--- config.mk ---
export PLATFORM = ihp-sg13g2
export DESIGN_NAME = ram_arb_2m
export DESIGN_NICKNAME = d
export VERILOG_FILES = /design/src/rtl/ram_arb_2m.sv
export SDC_FILE = /design/constraint.sdc
export NUM_CORES = 1
export LEC_CHECK = 0
export ABC_AREA = 1
export BUFFER_PORTS_ARGS = -buffer_cell sg13g2_buf_2
export CORE_MARGIN = 25
export CORE_UTILIZATION = 31
export DETAILED_ROUTE_END_ITERATION = 8
export PLACE_DENSITY_LB_ADDON = 0.15
export SLEW_MARGIN = 25
export SYNTH_ARGS = -nofsm -noshare
export SYNTH_HDL_FRONTEND = slang
export SYNTH_SLANG_ARGS = --single-unit
--- constraint.sdc ---
create_clock -name clk_i -period 0.9 [get_ports clk_i]
set_input_delay 0 -clock clk_i [delete_from_list [all_inputs] [get_ports clk_i]]
set_output_delay 0 -clock clk_i [all_outputs]
set_load 0.05 [all_outputs]
--- src/rtl/ram_arb_2m.sv ---
// Two-host arbiter (instruction fetch I, LSU data D) in front of the single-port 32-bit RAM.
// Optional macro RAM_ARB_RR_EN: round-robin on contention; default is fixed priority D over I.
module ram_arb_2m #(
  parameter int unsigned Depth    = 16384,
  parameter logic [31:0] BaseAddr = 32'h0000_0000
) (
  input  logic        clk_i,
  input  logic        rst_ni,

  input  logic        i_req_i,
  input  logic [31:0] i_addr_i,
  output logic        i_gnt_o,
  output logic        i_rvalid_o,
  output logic [31:0] i_rdata_o,
  output logic        i_err_o,

  input  logic        d_req_i,
  input  logic        d_we_i,
  input  logic [3:0]  d_be_i,
  input  logic [31:0] d_addr_i,
  input  logic [31:0] d_wdata_i,
  output logic        d_gnt_o,
  output logic        d_rvalid_o,
  output logic [31:0] d_rdata_o,
  output logic        d_err_o,

  output logic        ram_req_o,
  output logic        ram_we_o,
  output logic [3:0]  ram_be_o,
  output logic [31:0] ram_addr_o,
  output logic [31:0] ram_wdata_o,
  input  logic        ram_rvalid_i,
  input  logic [31:0] ram_rdata_i
);

  localparam logic [32:0] WinBytes = 33'(Depth) * 33'd4;

  logic        gnt_i, gnt_d, any_gnt;
  logic [31:0] sel_addr, sel_off;
  logic        in_range;
  logic        rsp_pend_q, rsp_own_q, rsp_err_q;
  logic        rsp_ok;
  logic [31:0] rsp_data;
  logic        unused_ram_rvalid;

  // The RAM answers exactly one cycle after every request, so rvalid carries no extra information.
  assign unused_ram_rvalid = ram_rvalid_i;

`ifdef RAM_ARB_RR_EN
  logic last_d_q;

  // On contention the host that was not served most recently wins.
  always_comb begin
    gnt_d = rst_ni & d_req_i & (~i_req_i | ~last_d_q);
    gnt_i = rst_ni & i_req_i & (~d_req_i | last_d_q);
  end

  always_ff @(posedge clk_i) begin
    if (!rst_ni) begin
      last_d_q <= 1'b0;
    end else if (any_gnt) begin
      last_d_q <= gnt_d;
    end
  end
`else
  always_comb begin
    gnt_d = rst_ni & d_req_i;
    gnt_i = rst_ni & i_req_i & ~d_req_i;
  end
`endif

  assign any_gnt = gnt_i | gnt_d;

  // Unsigned subtraction makes addresses below the base wrap to huge offsets (out of range).
  assign sel_addr = gnt_i ? i_addr_i : d_addr_i;
  assign sel_off  = sel_addr - BaseAddr;
  assign in_range = ({1'b0, sel_off} < WinBytes);

  assign i_gnt_o     = gnt_i;
  assign d_gnt_o     = gnt_d;
  assign ram_req_o   = any_gnt & in_range;
  assign ram_addr_o  = sel_off;
  assign ram_we_o    = gnt_d & d_we_i;
  assign ram_be_o    = gnt_i ? 4'hF : d_be_i;
  assign ram_wdata_o = gnt_i ? 32'h0 : d_wdata_i;

  always_ff @(posedge clk_i) begin
    if (!rst_ni) begin
      rsp_pend_q <= 1'b0;
      rsp_own_q  <= 1'b0;
      rsp_err_q  <= 1'b0;
    end else begin
      rsp_pend_q <= any_gnt;
      if (any_gnt) begin
        rsp_own_q <= gnt_d;
        rsp_err_q <= ~in_range;
      end
    end
  end

  assign rsp_ok   = rst_ni & rsp_pend_q;
  assign rsp_data = rsp_err_q ? 32'h0 : ram_rdata_i;

  assign i_rvalid_o = rsp_ok & ~rsp_own_q;
  assign i_err_o    = i_rvalid_o & rsp_err_q;
  assign i_rdata_o  = i_rvalid_o ? rsp_data : 32'h0;

  assign d_rvalid_o = rsp_ok & rsp_own_q;
  assign d_err_o    = d_rvalid_o & rsp_err_q;
  assign d_rdata_o  = d_rvalid_o ? rsp_data : 32'h0;

endmodule

[After elaboration in Yosys (flattened, before gate mapping)]
Index checks and enable logic that the tools add are counted.
Word-level totals
  register bits after elaboration: 3
  input port bits: 138
  word-level logic and storage cells: 24
Cells by class
  $lt $le $gt $ge: 1
  multiplexer cells: 6
  bitwise operators: 14
Operators with widths (number)
  2-to-1 mux 32 bit: 5
  < comparator 32 x 17 -> 1 bit, second input constant: 1
  bitwise AND 1 bit: 10
  2-to-1 mux 4 bit: 1
  inverter 1 bit: 3
  OR 1 bit: 1

[Depth between registers and ports, before layout]
Gate-level depths: netlist of run 1.
  depth after elaboration: 5
  gate-level depth with buffers: 10
  mapped depth without buffers: 9

[Least setup slack after synthesis of run 1]
Ideal clock, no wire load.
  path type: reg-to-output
  from: register rsp_own_q
  to: output d_rdata_o[22]
  data arrival time: 1639 ps
  required time: 900 ps
  path slack: -739 ps
  stages on the path, launching flop included: 6
  buffers on the path: 1
  cell sequence: dfrbpq_1 inv_1 nor3_1 inv_1 buf_1 nor3_1
Between the ends
  word-level cells in the longest chain between the ends: 2
RTL lines
  start, declared: RTL line 41  | logic rsp_pend_q, rsp_own_q, rsp_err_q;
  start signal, assigned: RTL line 95  | rsp_own_q <= gnt_d;
  bitwise AND 1 bit: RTL line 108  | assign d_rvalid_o = rsp_ok & rsp_own_q;
  net d_rvalid_o: RTL line 23  | output logic d_rvalid_o,
  2-to-1 mux 32 bit: RTL line 110  | assign d_rdata_o = d_rvalid_o ? rsp_data : 32'h0;
  end, declared: RTL line 24  | output logic [31:0] d_rdata_o,
The timed path passes the listed nets, and every way through them passes these cells.

[Worst setup path after layout of run 1]
  from: register rsp_own_q
  to: output i_rdata_o[23]
Between the ends
  word-level cells in the longest chain between the ends: 3
RTL lines
  inverter 1 bit: RTL line 104  | assign i_rvalid_o = rsp_ok & ~rsp_own_q;
  bitwise AND 1 bit: RTL line 104
  2-to-1 mux 32 bit: RTL line 106  | assign i_rdata_o = i_rvalid_o ? rsp_data : 32'h0;
  end, declared: RTL line 14  | output logic [31:0] i_rdata_o,
Every way passes these cells.

==> results of run 1 <==
[layout make-up]
| type | count | area (sq um) | share of cell area (%) |
|---|---|---|---|
| clock buffer | 3 | 43.55 | 0.5958 |
| clock inverter | 1 | 5.443 | 0.07448 |
| inverter | 57 | 337.5 | 4.618 |
| multi-input combinational | 185 | 2304 | 31.53 |
| sequential | 3 | 150.6 | 2.061 |
| tie | 3 | 21.77 | 0.2979 |
| timing repair buffer | 349 | 4445 | 60.82 |
[placed cells by master, fill, tap and decap left out, types with 2 or more instances in the layout]
| cell | n |
|---|---|
| o21ai_1 | 11 |
| nor3_2 | 67 |
| inv_4 | 2 |
| buf_16 | 3 |
| nand2_1 | 19 |
| buf_1 | 36 |
| inv_1 | 53 |
| dfrbpq_2 | 2 |
| nand3_1 | 4 |
| buf_2 | 218 |
| nor2b_1 | 33 |
| buf_8 | 81 |
| nor2_2 | 5 |
| inv_2 | 2 |
| buf_4 | 14 |
| tiehi | 3 |
| mux2_1 | 16 |
| nor2_1 | 3 |
| nand2_2 | 7 |
| nor2b_2 | 2 |
| nand2b_1 | 16 |
[metal layers]
| metal | GRT usage, % | share of wire [%] |
|---|---|---|
| Metal5 | 0 | 0.034 |
| Metal4 | 0.6383 | 12 |
| Metal3 | 20.19 | 40 |
| Metal2 | 36.26 | 48 |
[what timing repair did]
| action | 4_1_cts | 5_1_grt |
|---|---|---|
| endpoints found under the setup margin | 84 | 95 |
| resized for setup | 143 | 29 |
| pin swaps | 5 | 17 |
| setup buffers | 6 | 7 |
[flip-flops by register name, indices dropped and copies added, names as in the netlist]
register,count
rsp_pend_q,1
rsp_own_q,1
rsp_err_q,1
[how the worst max path moves through the flow]
stage               cells past startpoint  slack, ns       endpoint
finish                                  6      -0.24  i_rdata_o[23]
global route                            6      -0.28  i_rdata_o[23]
CTS                                    11      -0.05      ram_req_o
detailed placement                     11      -0.08      ram_req_o
global placement                       11      -0.04      ram_req_o
floorplan                               5      -0.18  d_rdata_o[22]
[kinds of logic (layout without fill, tap and decap cells)]
family          Yosys count  in the layout
compound gates           12             12
buf+inv                  79            410
flops                     3              3
mux                      16             16
other cells               1              3
simple gates            157            157
[cell usage after synthesis]
cell / n / area [sq um]
nor3_1: 66 / 598.8
inv_1: 56 / 304.8
nor2b_1: 33 / 299.4
nand2_1: 21 / 152.4
mux2_1: 16 / 290.3
nand2b_1: 16 / 145.2
buf_1: 15 / 108.9
o21ai_1: 11 / 99.79
nand2_2: 5 / 54.43
nor2_1: 5 / 36.29
nand3_1: 4 / 36.29
buf_8: 3 / 70.76
dfrbpq_1: 3 / 147.0
nor2_2: 3 / 32.66
buf_2: 2 / 18.14
buf_4: 2 / 29.03
nor2b_2: 2 / 25.40
a21oi_1: 1 / 9.072
inv_2: 1 / 7.258
nand2b_2: 1 / 14.52
nor3_2: 1 / 16.33
tiehi: 1 / 7.258
[power breakdown]
group          internal [mW]  switching [mW]
registers              0.192         0.00735
logic                  0.657           0.999
clock network          0.125          0.0755
[worst max-delay path, cell delays in order (launching register included)]
cell      delay, ns
dfrbpq_2       0.20
buf_1          0.11
nor3_2         0.17
inv_4          0.10
buf_4          0.12
nor3_2         0.14
buf_8          0.13
==> flow_summary.ini, run 1 <==
[outcome]
outcome = complete, but fails checks
violations = setup timing

[min_path]
min_to = rsp_own_q
holdPathStages = 3
min_from = i_req_i
min_path_type = input port to flop

[global_routing]
grt_pass1_wl_um = 27970
grt_max_degree = 9
antenna_found_initial = 0
grt_use_total_pct = 13.78
grt_pass1_vias = 3120
overflow = 0

[timing]
skew_ns = 0
holdWs_ns = 0.1151
hold_violations = 0
final.setup.tns_ns = -10.77
slew_headroom_pct = 92.06
period_needed_ns = 1.140
tightest_slew_ns = 0.1990
rsz0062_at_grt = yes
fin_crit_sh_pct = 126.6
setup_viol = 76
finalMaxSlewViolations = 0
fmax_mhz = 877.3
worst_slack_ns = -0.2398
drv_fanout = 0

[cts]
clock-root-buffer = buf_4
clk_pin_slew_ns = 0.04
clkLatencyLatePin_ns = 0.16
htree_levels = 1
tritoncts = done
ctsHoldBuffers = 0
clock_tree.buffer_depth = 2
cts_buffers = 3
numClockSinks = 3

[logic_synthesis]
synthMuxAreaShare_pct = 11.59
ys_seq_area_share_pct = 5.870
synth-seq-cells = 3
synthSimpleGateAreaFrac_pct = 56.38
synthCells = 268
synth_comb_area_leader = simple AND/OR/NAND/NOR gates
synthXorXnorAreaFrac_pct = 0
ys_warn_count = 1
synth_compound_area_share_pct = 4.348
syn_area_per_cell_sq_um = 9.343
ys_types = 22
syn_area_sq_um = 2504

[worst_setup_path]
timing.critical_path.arrival_ns = 1.14
crit_required_ns = 0.90
start_kind = flop
rrSetupSlack_ns = 0.16
startpoint = rsp_own_q
cp-end-kind = primary output
r2r-end = rsp_err_q
reg2regPathDepth = 3
criticalPathCategory = flop to primary output
cp_max_fo = 7
reg2reg_from = rsp_err_q

[detailed_routing]
via_per_inst = 5.840
wl_um = 23790
route.metal3.wl_um = 9504
ant_nets = 0
drc = 0
wire_per_inst_um = 39.58
via_count = 3510
wl_metal2_um = 11350
wl_metal4_um = 2926
drt_iter0_drc = 471
drtPass1Iterations = 5

[place]
io_buffers = 276
gp_congestion = 0.6271
dp.cells = 586
post_dp_cell_area_sq_um = 5951
pre_cts_slack_ns = -0.08341
dpl.hpwl_um = 15510

[run]
cap_violations = 0

[floorplan]
ios = 278
rows = 23
tap_cells = 0
design.core.area_sq_um = 7762
die_area_sq_um = 19560
die_h_um = 139.9
die_w_um = 139.9
initial_core_util_pct = 32.26

[power]
p_leak_nw = 153.6
ir_drop_v = 0.003500
cellPowerDensity_nw_per_um2 = 281.4
power.total_mw = 2.057

[layout]
final_layout_size_suffix_gt1_share_pct = 67.39
syn_to_final_growth_pct = 191.9
num-nets-final = 740
final_cells = 601
postLayoutCellArea_sq_um = 7308
fin_util_pct = 94.16
nFillCells = 167
n_antenna_cell = 0
No activity file was read; power rests on OpenSTA's default activity.
==> inputs of run 2 (changes only) <==
Settings changed: SETUP_SLACK_MARGIN from default to 0.2.
==> flow_summary.ini, run 2 <==
[cts]
post-cts-setup-buffer-count = 15
numClockSinks = 3
htree_levels = 1
cts_buffers = 3
cts_resized = 331
ctsHoldBuffers = 0
clock-root-buffer = buf_4
clock_tree.buffer_depth = 2

[logic_synthesis]
yosys.area.top_type = nor3_1
ys_types = 22
synth_flop_cell = dfrbpq_1
synth-seq-cells = 3
yosysMostFrequentCell = nor3_1
ys_warn_count = 1
synth_top_area_share_pct = 23.91
syn_area_per_cell_sq_um = 9.343
synthCells = 268
ys_top_cells_by_area = nor3_1, inv_1, nor2b_1, mux2_1, nand2_1
synthTopCellsByCount = nor3_1, inv_1, nor2b_1
syn_area_sq_um = 2504
ys_seq_area_share_pct = 5.870

[outcome]
outcome = did not finish
error_line = [ERROR DPL-0038] Utilization greater than 100%, impossible to legalize
flow.stopped_at = clock tree synthesis

[place]
io_buffers = 276
gp_congestion = 0.6705
post_dp_cell_area_sq_um = 5982
dp.cells = 591
dpl.hpwl_um = 15060

[floorplan]
rows = 23
initial_core_util_pct = 32.26
die_h_um = 139.9
ios = 278
die_w_um = 139.9
[run 2: cell families after synthesis]
logic type	after synthesis	share of synthesized area (%)
flip-flops	3	5.870
AND/OR/NAND/NOR	157	56.38
other	1	0.2899
buffers and inverters	79	21.52
AO/OA/AOI/OAI	12	4.348
multiplexers	16	11.59
[run 2: metrics by stage]
step | util (%) | setup slack (ns) | hold slack [ns] | setup TNS (ns)
after floorplan | - | -0.1762 | 0.08089 | -10.06
after global placement | 77.07 | -0.09483 | 0.2338 | -1.928
after detailed placement | 77.07 | -0.1227 | 0.2502 | -3.323
==> inputs of run 3 (changes only) <==
Settings changed: CORE_AREA from default to 25 25 116 119, CORE_MARGIN 25 to default, CORE_UTILIZATION 31 to default, DIE_AREA from default to 0 0 141 144, SETUP_SLACK_MARGIN 0.2 to default.
==> flow_summary.ini, run 3 (same netlist as run 1, synthesis figures left out) <==
[outcome]
outcome = complete, but fails checks
violations = setup timing

[cts]
clkLatencyLatePin_ns = 0.16
clk_pin_slew_ns = 0.03
clock-root-buffer = buf_4
htree_levels = 1
clock_tree.buffer_depth = 2
cts_buffers = 3
numClockSinks = 3
tritoncts = done

[layout]
top_regs = rsp_err_q: 1 flops, rsp_own_q: 1 flops, rsp_pend_q: 1 flops
final_layout_size_suffix_gt1_share_pct = 65.63
n_antenna_cell = 0
syn_to_final_growth_pct = 197.1
mostFrequentLayoutCells = buf_2, buf_8, nor3_2, inv_1, buf_1
final_cells = 608
postLayoutCellArea_sq_um = 7439
final_common_cell = buf_2
num-nets-final = 747

[detailed_routing]
drtPass1Iterations = 4
via_count = 3163
drt_iter0_drc = 237
route.metal3.wl_um = 9727
wl_um = 20840
wl_metal4_um = 749
wl_metal2_um = 10370
wire_per_inst_um = 34.28
ant_nets = 0
via_per_inst = 5.202
drc = 0

[power]
p_sw_mw = 1.024
p_int_uw = 993.0
p_leak_nw = 165.5
ir_drop_v = 0.005123
p_comb_share_pct = 80.9
cellPowerDensity_nw_per_um2 = 271.1
switching_share_pct = 50.76
pwr-share-clk_pct = 9.2
p_seq_share_pct = 9.9

[worst_setup_path]
critical_path_depth = 6
cp_num_buf_inv = 4
critical-path-slowest-cell = dfrbpq_2
crit_chain = inv_4 -> nor3_2 -> inv_4 -> buf_8 -> nor3_2 -> buf_8
reg2reg_from = rsp_err_q
timing.critical_path.arrival_ns = 1.06
cp_max_fo = 8
reg2regPathDepth = 3
critical-path-top-delay-family = buffers and inverters
startpoint = rsp_pend_q
cp-end-kind = primary output
start_kind = flop
rrSetupSlack_ns = 0.22
criticalPathCategory = flop to primary output
r2r-end = rsp_err_q
max_stage_delay_ns = 0.19
critPathCapture = d_rdata_o[1]
crit_required_ns = 0.90

[floorplan]
die_w_um = 141
ios = 278
die_h_um = 144
rows = 24
initial_core_util_pct = 30.59
die_area_sq_um = 20300
design.core.area_sq_um = 8187
tap_cells = 0

[global_routing]
grt_pass1_vias = 3166
grt_max_degree = 9
grt_pass1_wl_um = 28350
antenna_found_initial = 0
grt_use_total_pct = 13.20
overflow = 0

[place]
gp_congestion = 0.6729
dpl.hpwl_um = 15640
pre_cts_slack_ns = -0.07401
post_dp_cell_area_sq_um = 5940
io_buffers = 276
dp.cells = 585

[timing]
skew_ns = 0
fmax_mhz = 945.2
drv_fanout = 0
rsz0062_at_grt = yes
fin_crit_sh_pct = 117.6
tightest_slew_ns = 0.2237
finalMaxSlewViolations = 0
setup_viol = 67
period_needed_ns = 1.058
slew_headroom_pct = 91.08
worst_slack_ns = -0.1580
final.setup.tns_ns = -6.013
hold_violations = 0

[run]
cap_violations = 0

[min_path]
min_path_type = input port to flop
holdPathStages = 4
## run 3: worst min path at each step
stage,slack [ns],startpoint,endpoint
6_report,0.15,rst_ni,rsp_err_q
5_1_grt,0.16,rst_ni,rsp_err_q
4_1_cts,0.12,rst_ni,rsp_err_q
3_5_place_dp,0.18,i_req_i,rsp_own_q
3_3_place_gp,0.17,i_req_i,rsp_own_q
2_1_floorplan,0.08,i_req_i,rsp_own_q
## run 3: final cells by class
cell class                      instances  area (sq um)
Timing Repair Buffer                  356          4565
Multi-Input combinational cell        185          2310
Fill cell                             230         747.5
Inverter                               57         342.9
Sequential cell                         3         150.6
Clock buffer                            3         43.55
Tie cell                                3         21.77
Clock inverter                          1         5.443
## run 3: power by group through the flow
stage	sequential [mW]	clock [mW]	combinational, mW
finish	0.200	0.186	1.63
global placement	0.198	0	1.36
CTS	0.198	0.178	1.55
floorplan	0.195	0	0.849
global route	0.201	0.196	1.70
detailed placement	0.199	0	1.38
## run 3: routing by layer
| metal | track usage, % | share of wire, % | vias up |
|---|---|---|---|
| Metal5 | 0 | 0 | - |
| Metal4 | 0.3105 | 3.6 | 0 |
| Metal3 | 21.44 | 47 | 112 |
| Metal2 | 32.09 | 50 | 1539 |
| Metal1 | - | - | 1512 |
## run 3: worst register-to-register path, stage by stage, from the launching register on
cell and delay [ns]:
dfrbpq_1 0.24, buf_4 0.16, o21ai_1 0.09, a21oi_2 0.07
## run 3: per-stage QoR
step | util, % | hold slack [ns] | power [mW]
after floorplan | - | 0.08089 | 1.045
after global placement | 72.56 | 0.1685 | 1.557
after detailed placement | 72.56 | 0.1779 | 1.580
after CTS | 88.96 | 0.1216 | 1.923
after global routing | 90.87 | 0.1637 | 2.099
final | 90.87 | 0.1454 | 2.017
## run 3: what timing repair did
item | 4_1_cts | 5_1_grt
pin swaps | 18 | 17
setup endpoints to repair | 82 | 102
hold buffers | 1 | 0
setup buffers | 15 | 10
gates resized for setup | 154 | 26
cloned | 0 | 0
endpoints found under the hold margin | 1 | 0
==> inputs of run 4 (changes only) <==
Settings changed: RECOVER_POWER from default to 25.
==> flow_summary.ini, run 4 (same netlist as run 1, synthesis figures left out) <==
[power]
power.total_mw = 2.006
p_leak_nw = 165.3
cellPowerDensity_nw_per_um2 = 271.0
ir_drop_v = 0.005112

[timing]
fmax_mhz = 944.8
hold_violations = 0
fin_crit_sh_pct = 117.6
slew_headroom_pct = 89.89
period_needed_ns = 1.058
drv_fanout = 0
rsz0062_at_grt = yes
finalMaxSlewViolations = 0
skew_ns = 0
setup_viol = 69
worst_slack_ns = -0.1584
tightest_slew_ns = 0.2534

[layout]
n_antenna_cell = 0
final_layout_size_suffix_gt1_share_pct = 63.65
top_regs = rsp_err_q: 1 flops, rsp_own_q: 1 flops, rsp_pend_q: 1 flops
final_common_cell = buf_2
num-nets-final = 747
mostFrequentLayoutCells = buf_2, buf_8, nor3_2, buf_1, inv_1
syn_to_final_growth_pct = 195.7

[floorplan]
rows = 24
die_area_sq_um = 20300
tap_cells = 0
design.core.area_sq_um = 8187
ios = 278
die_w_um = 141
initial_core_util_pct = 30.59
die_h_um = 144

[place]
io_buffers = 276
pre_cts_slack_ns = -0.07401
gp_congestion = 0.6729
dpl.hpwl_um = 15640

[global_routing]
antenna_found_initial = 0
grt_use_total_pct = 13.20
grt_pass1_wl_um = 28350
overflow = 0
grt_pass1_vias = 3166
grt_max_degree = 9

[min_path]
min_path_type = input port to flop
holdPathStages = 4

[worst_setup_path]
rrSetupSlack_ns = 0.22
cp-end-kind = primary output
cp_max_fo = 8
critical_path_depth = 6
max_stage_delay_ns = 0.19
crit_chain = inv_4 -> nor3_2 -> inv_4 -> buf_8 -> nor3_2 -> buf_8
crit_required_ns = 0.90
reg2regPathDepth = 3
critical-path-slowest-cell = dfrbpq_2
timing.critical_path.arrival_ns = 1.06
criticalPathCategory = flop to primary output
critical-path-top-delay-family = buffers and inverters
cp_num_buf_inv = 4
start_kind = flop

[cts]
htree_levels = 1
clk_pin_slew_ns = 0.03
cts_buffers = 3
clock_tree.buffer_depth = 2
tritoncts = done
clock-root-buffer = buf_4
clkLatencyLatePin_ns = 0.16
numClockSinks = 3

[run]
cap_violations = 0

[outcome]
outcome = complete, but fails checks
violations = setup timing

[detailed_routing]
wl_um = 20850
via_per_inst = 5.252
drtPass1Iterations = 4
wire_per_inst_um = 34.28
drc = 0
drt_iter0_drc = 251
ant_nets = 0
via_count = 3193
==> run 4: cell types whose count changed in the layout (fill, tap and decap cells not counted) <==
cell,previous run,this run
buf_2,207,196
buf_8,84,83
buf_1,50,62
==> run 4: final timing paths <==
path                                 start           end
worst max-delay path            rsp_pend_q  d_rdata_o[1]
worst min-delay path                rst_ni     rsp_err_q
worst max register to register   rsp_err_q     rsp_err_q
worst min register to register   rsp_own_q     rsp_own_q
==> run 4: layout make-up <==
cell class / count / area, sq um
clock buffer: 3 / 43.55
fill: 239 / 783.8
tie: 3 / 21.77
multi-input combinational: 185 / 2310
clock inverter: 1 / 5.443
timing repair buffer: 356 / 4529
inverter: 57 / 342.9
sequential: 3 / 150.6
==> run 4: metrics by stage <==
step / std cells / util [%] / area [sq um] / hold slack, ns / setup TNS (ns)
2_1_floorplan: 270 / - / 3128 / 0.08089 / -10.06
3_3_place_gp: 585 / 72.56 / 5940 / 0.1685 / -0.09101
3_5_place_dp: 585 / 72.56 / 5940 / 0.1779 / -0.6539
4_1_cts: 605 / 88.96 / 7283 / 0.1216 / -2.250
5_1_grt: 608 / 90.43 / 7403 / 0.1637 / -9.996
6_report: 608 / 90.43 / 7403 / 0.1472 / -6.111
==> run 4: timing repair <==
action	4_1_cts	5_1_grt
setup buffers	15	10
resized for setup	154	26
pin swaps	18	17
hold buffers	1	0
endpoints found under the setup margin	82	102
endpoints found under the hold margin	1	0
==> run 4: layer usage <==
metal	up-vias	track usage, %	routed length (um)
Metal1	1512	-	-
Metal2	1557	32.09	10390
Metal3	124	21.44	9743
Metal4	0	0.3105	709
Metal5	-	0	0
==> run 4: where the power goes <==
group          switching (mW)  total (mW)  internal [mW]
Sequential            0.00755       0.200          0.192
Combinational           0.955        1.62          0.666
Clock                  0.0607       0.185          0.125
Total                    1.02        2.01          0.983
==> run 4: worst reg2reg max path, stage delays in order (launching register included) <==
cell      delay, ns
dfrbpq_1       0.24
buf_4          0.16
o21ai_1        0.09
a21oi_2        0.07
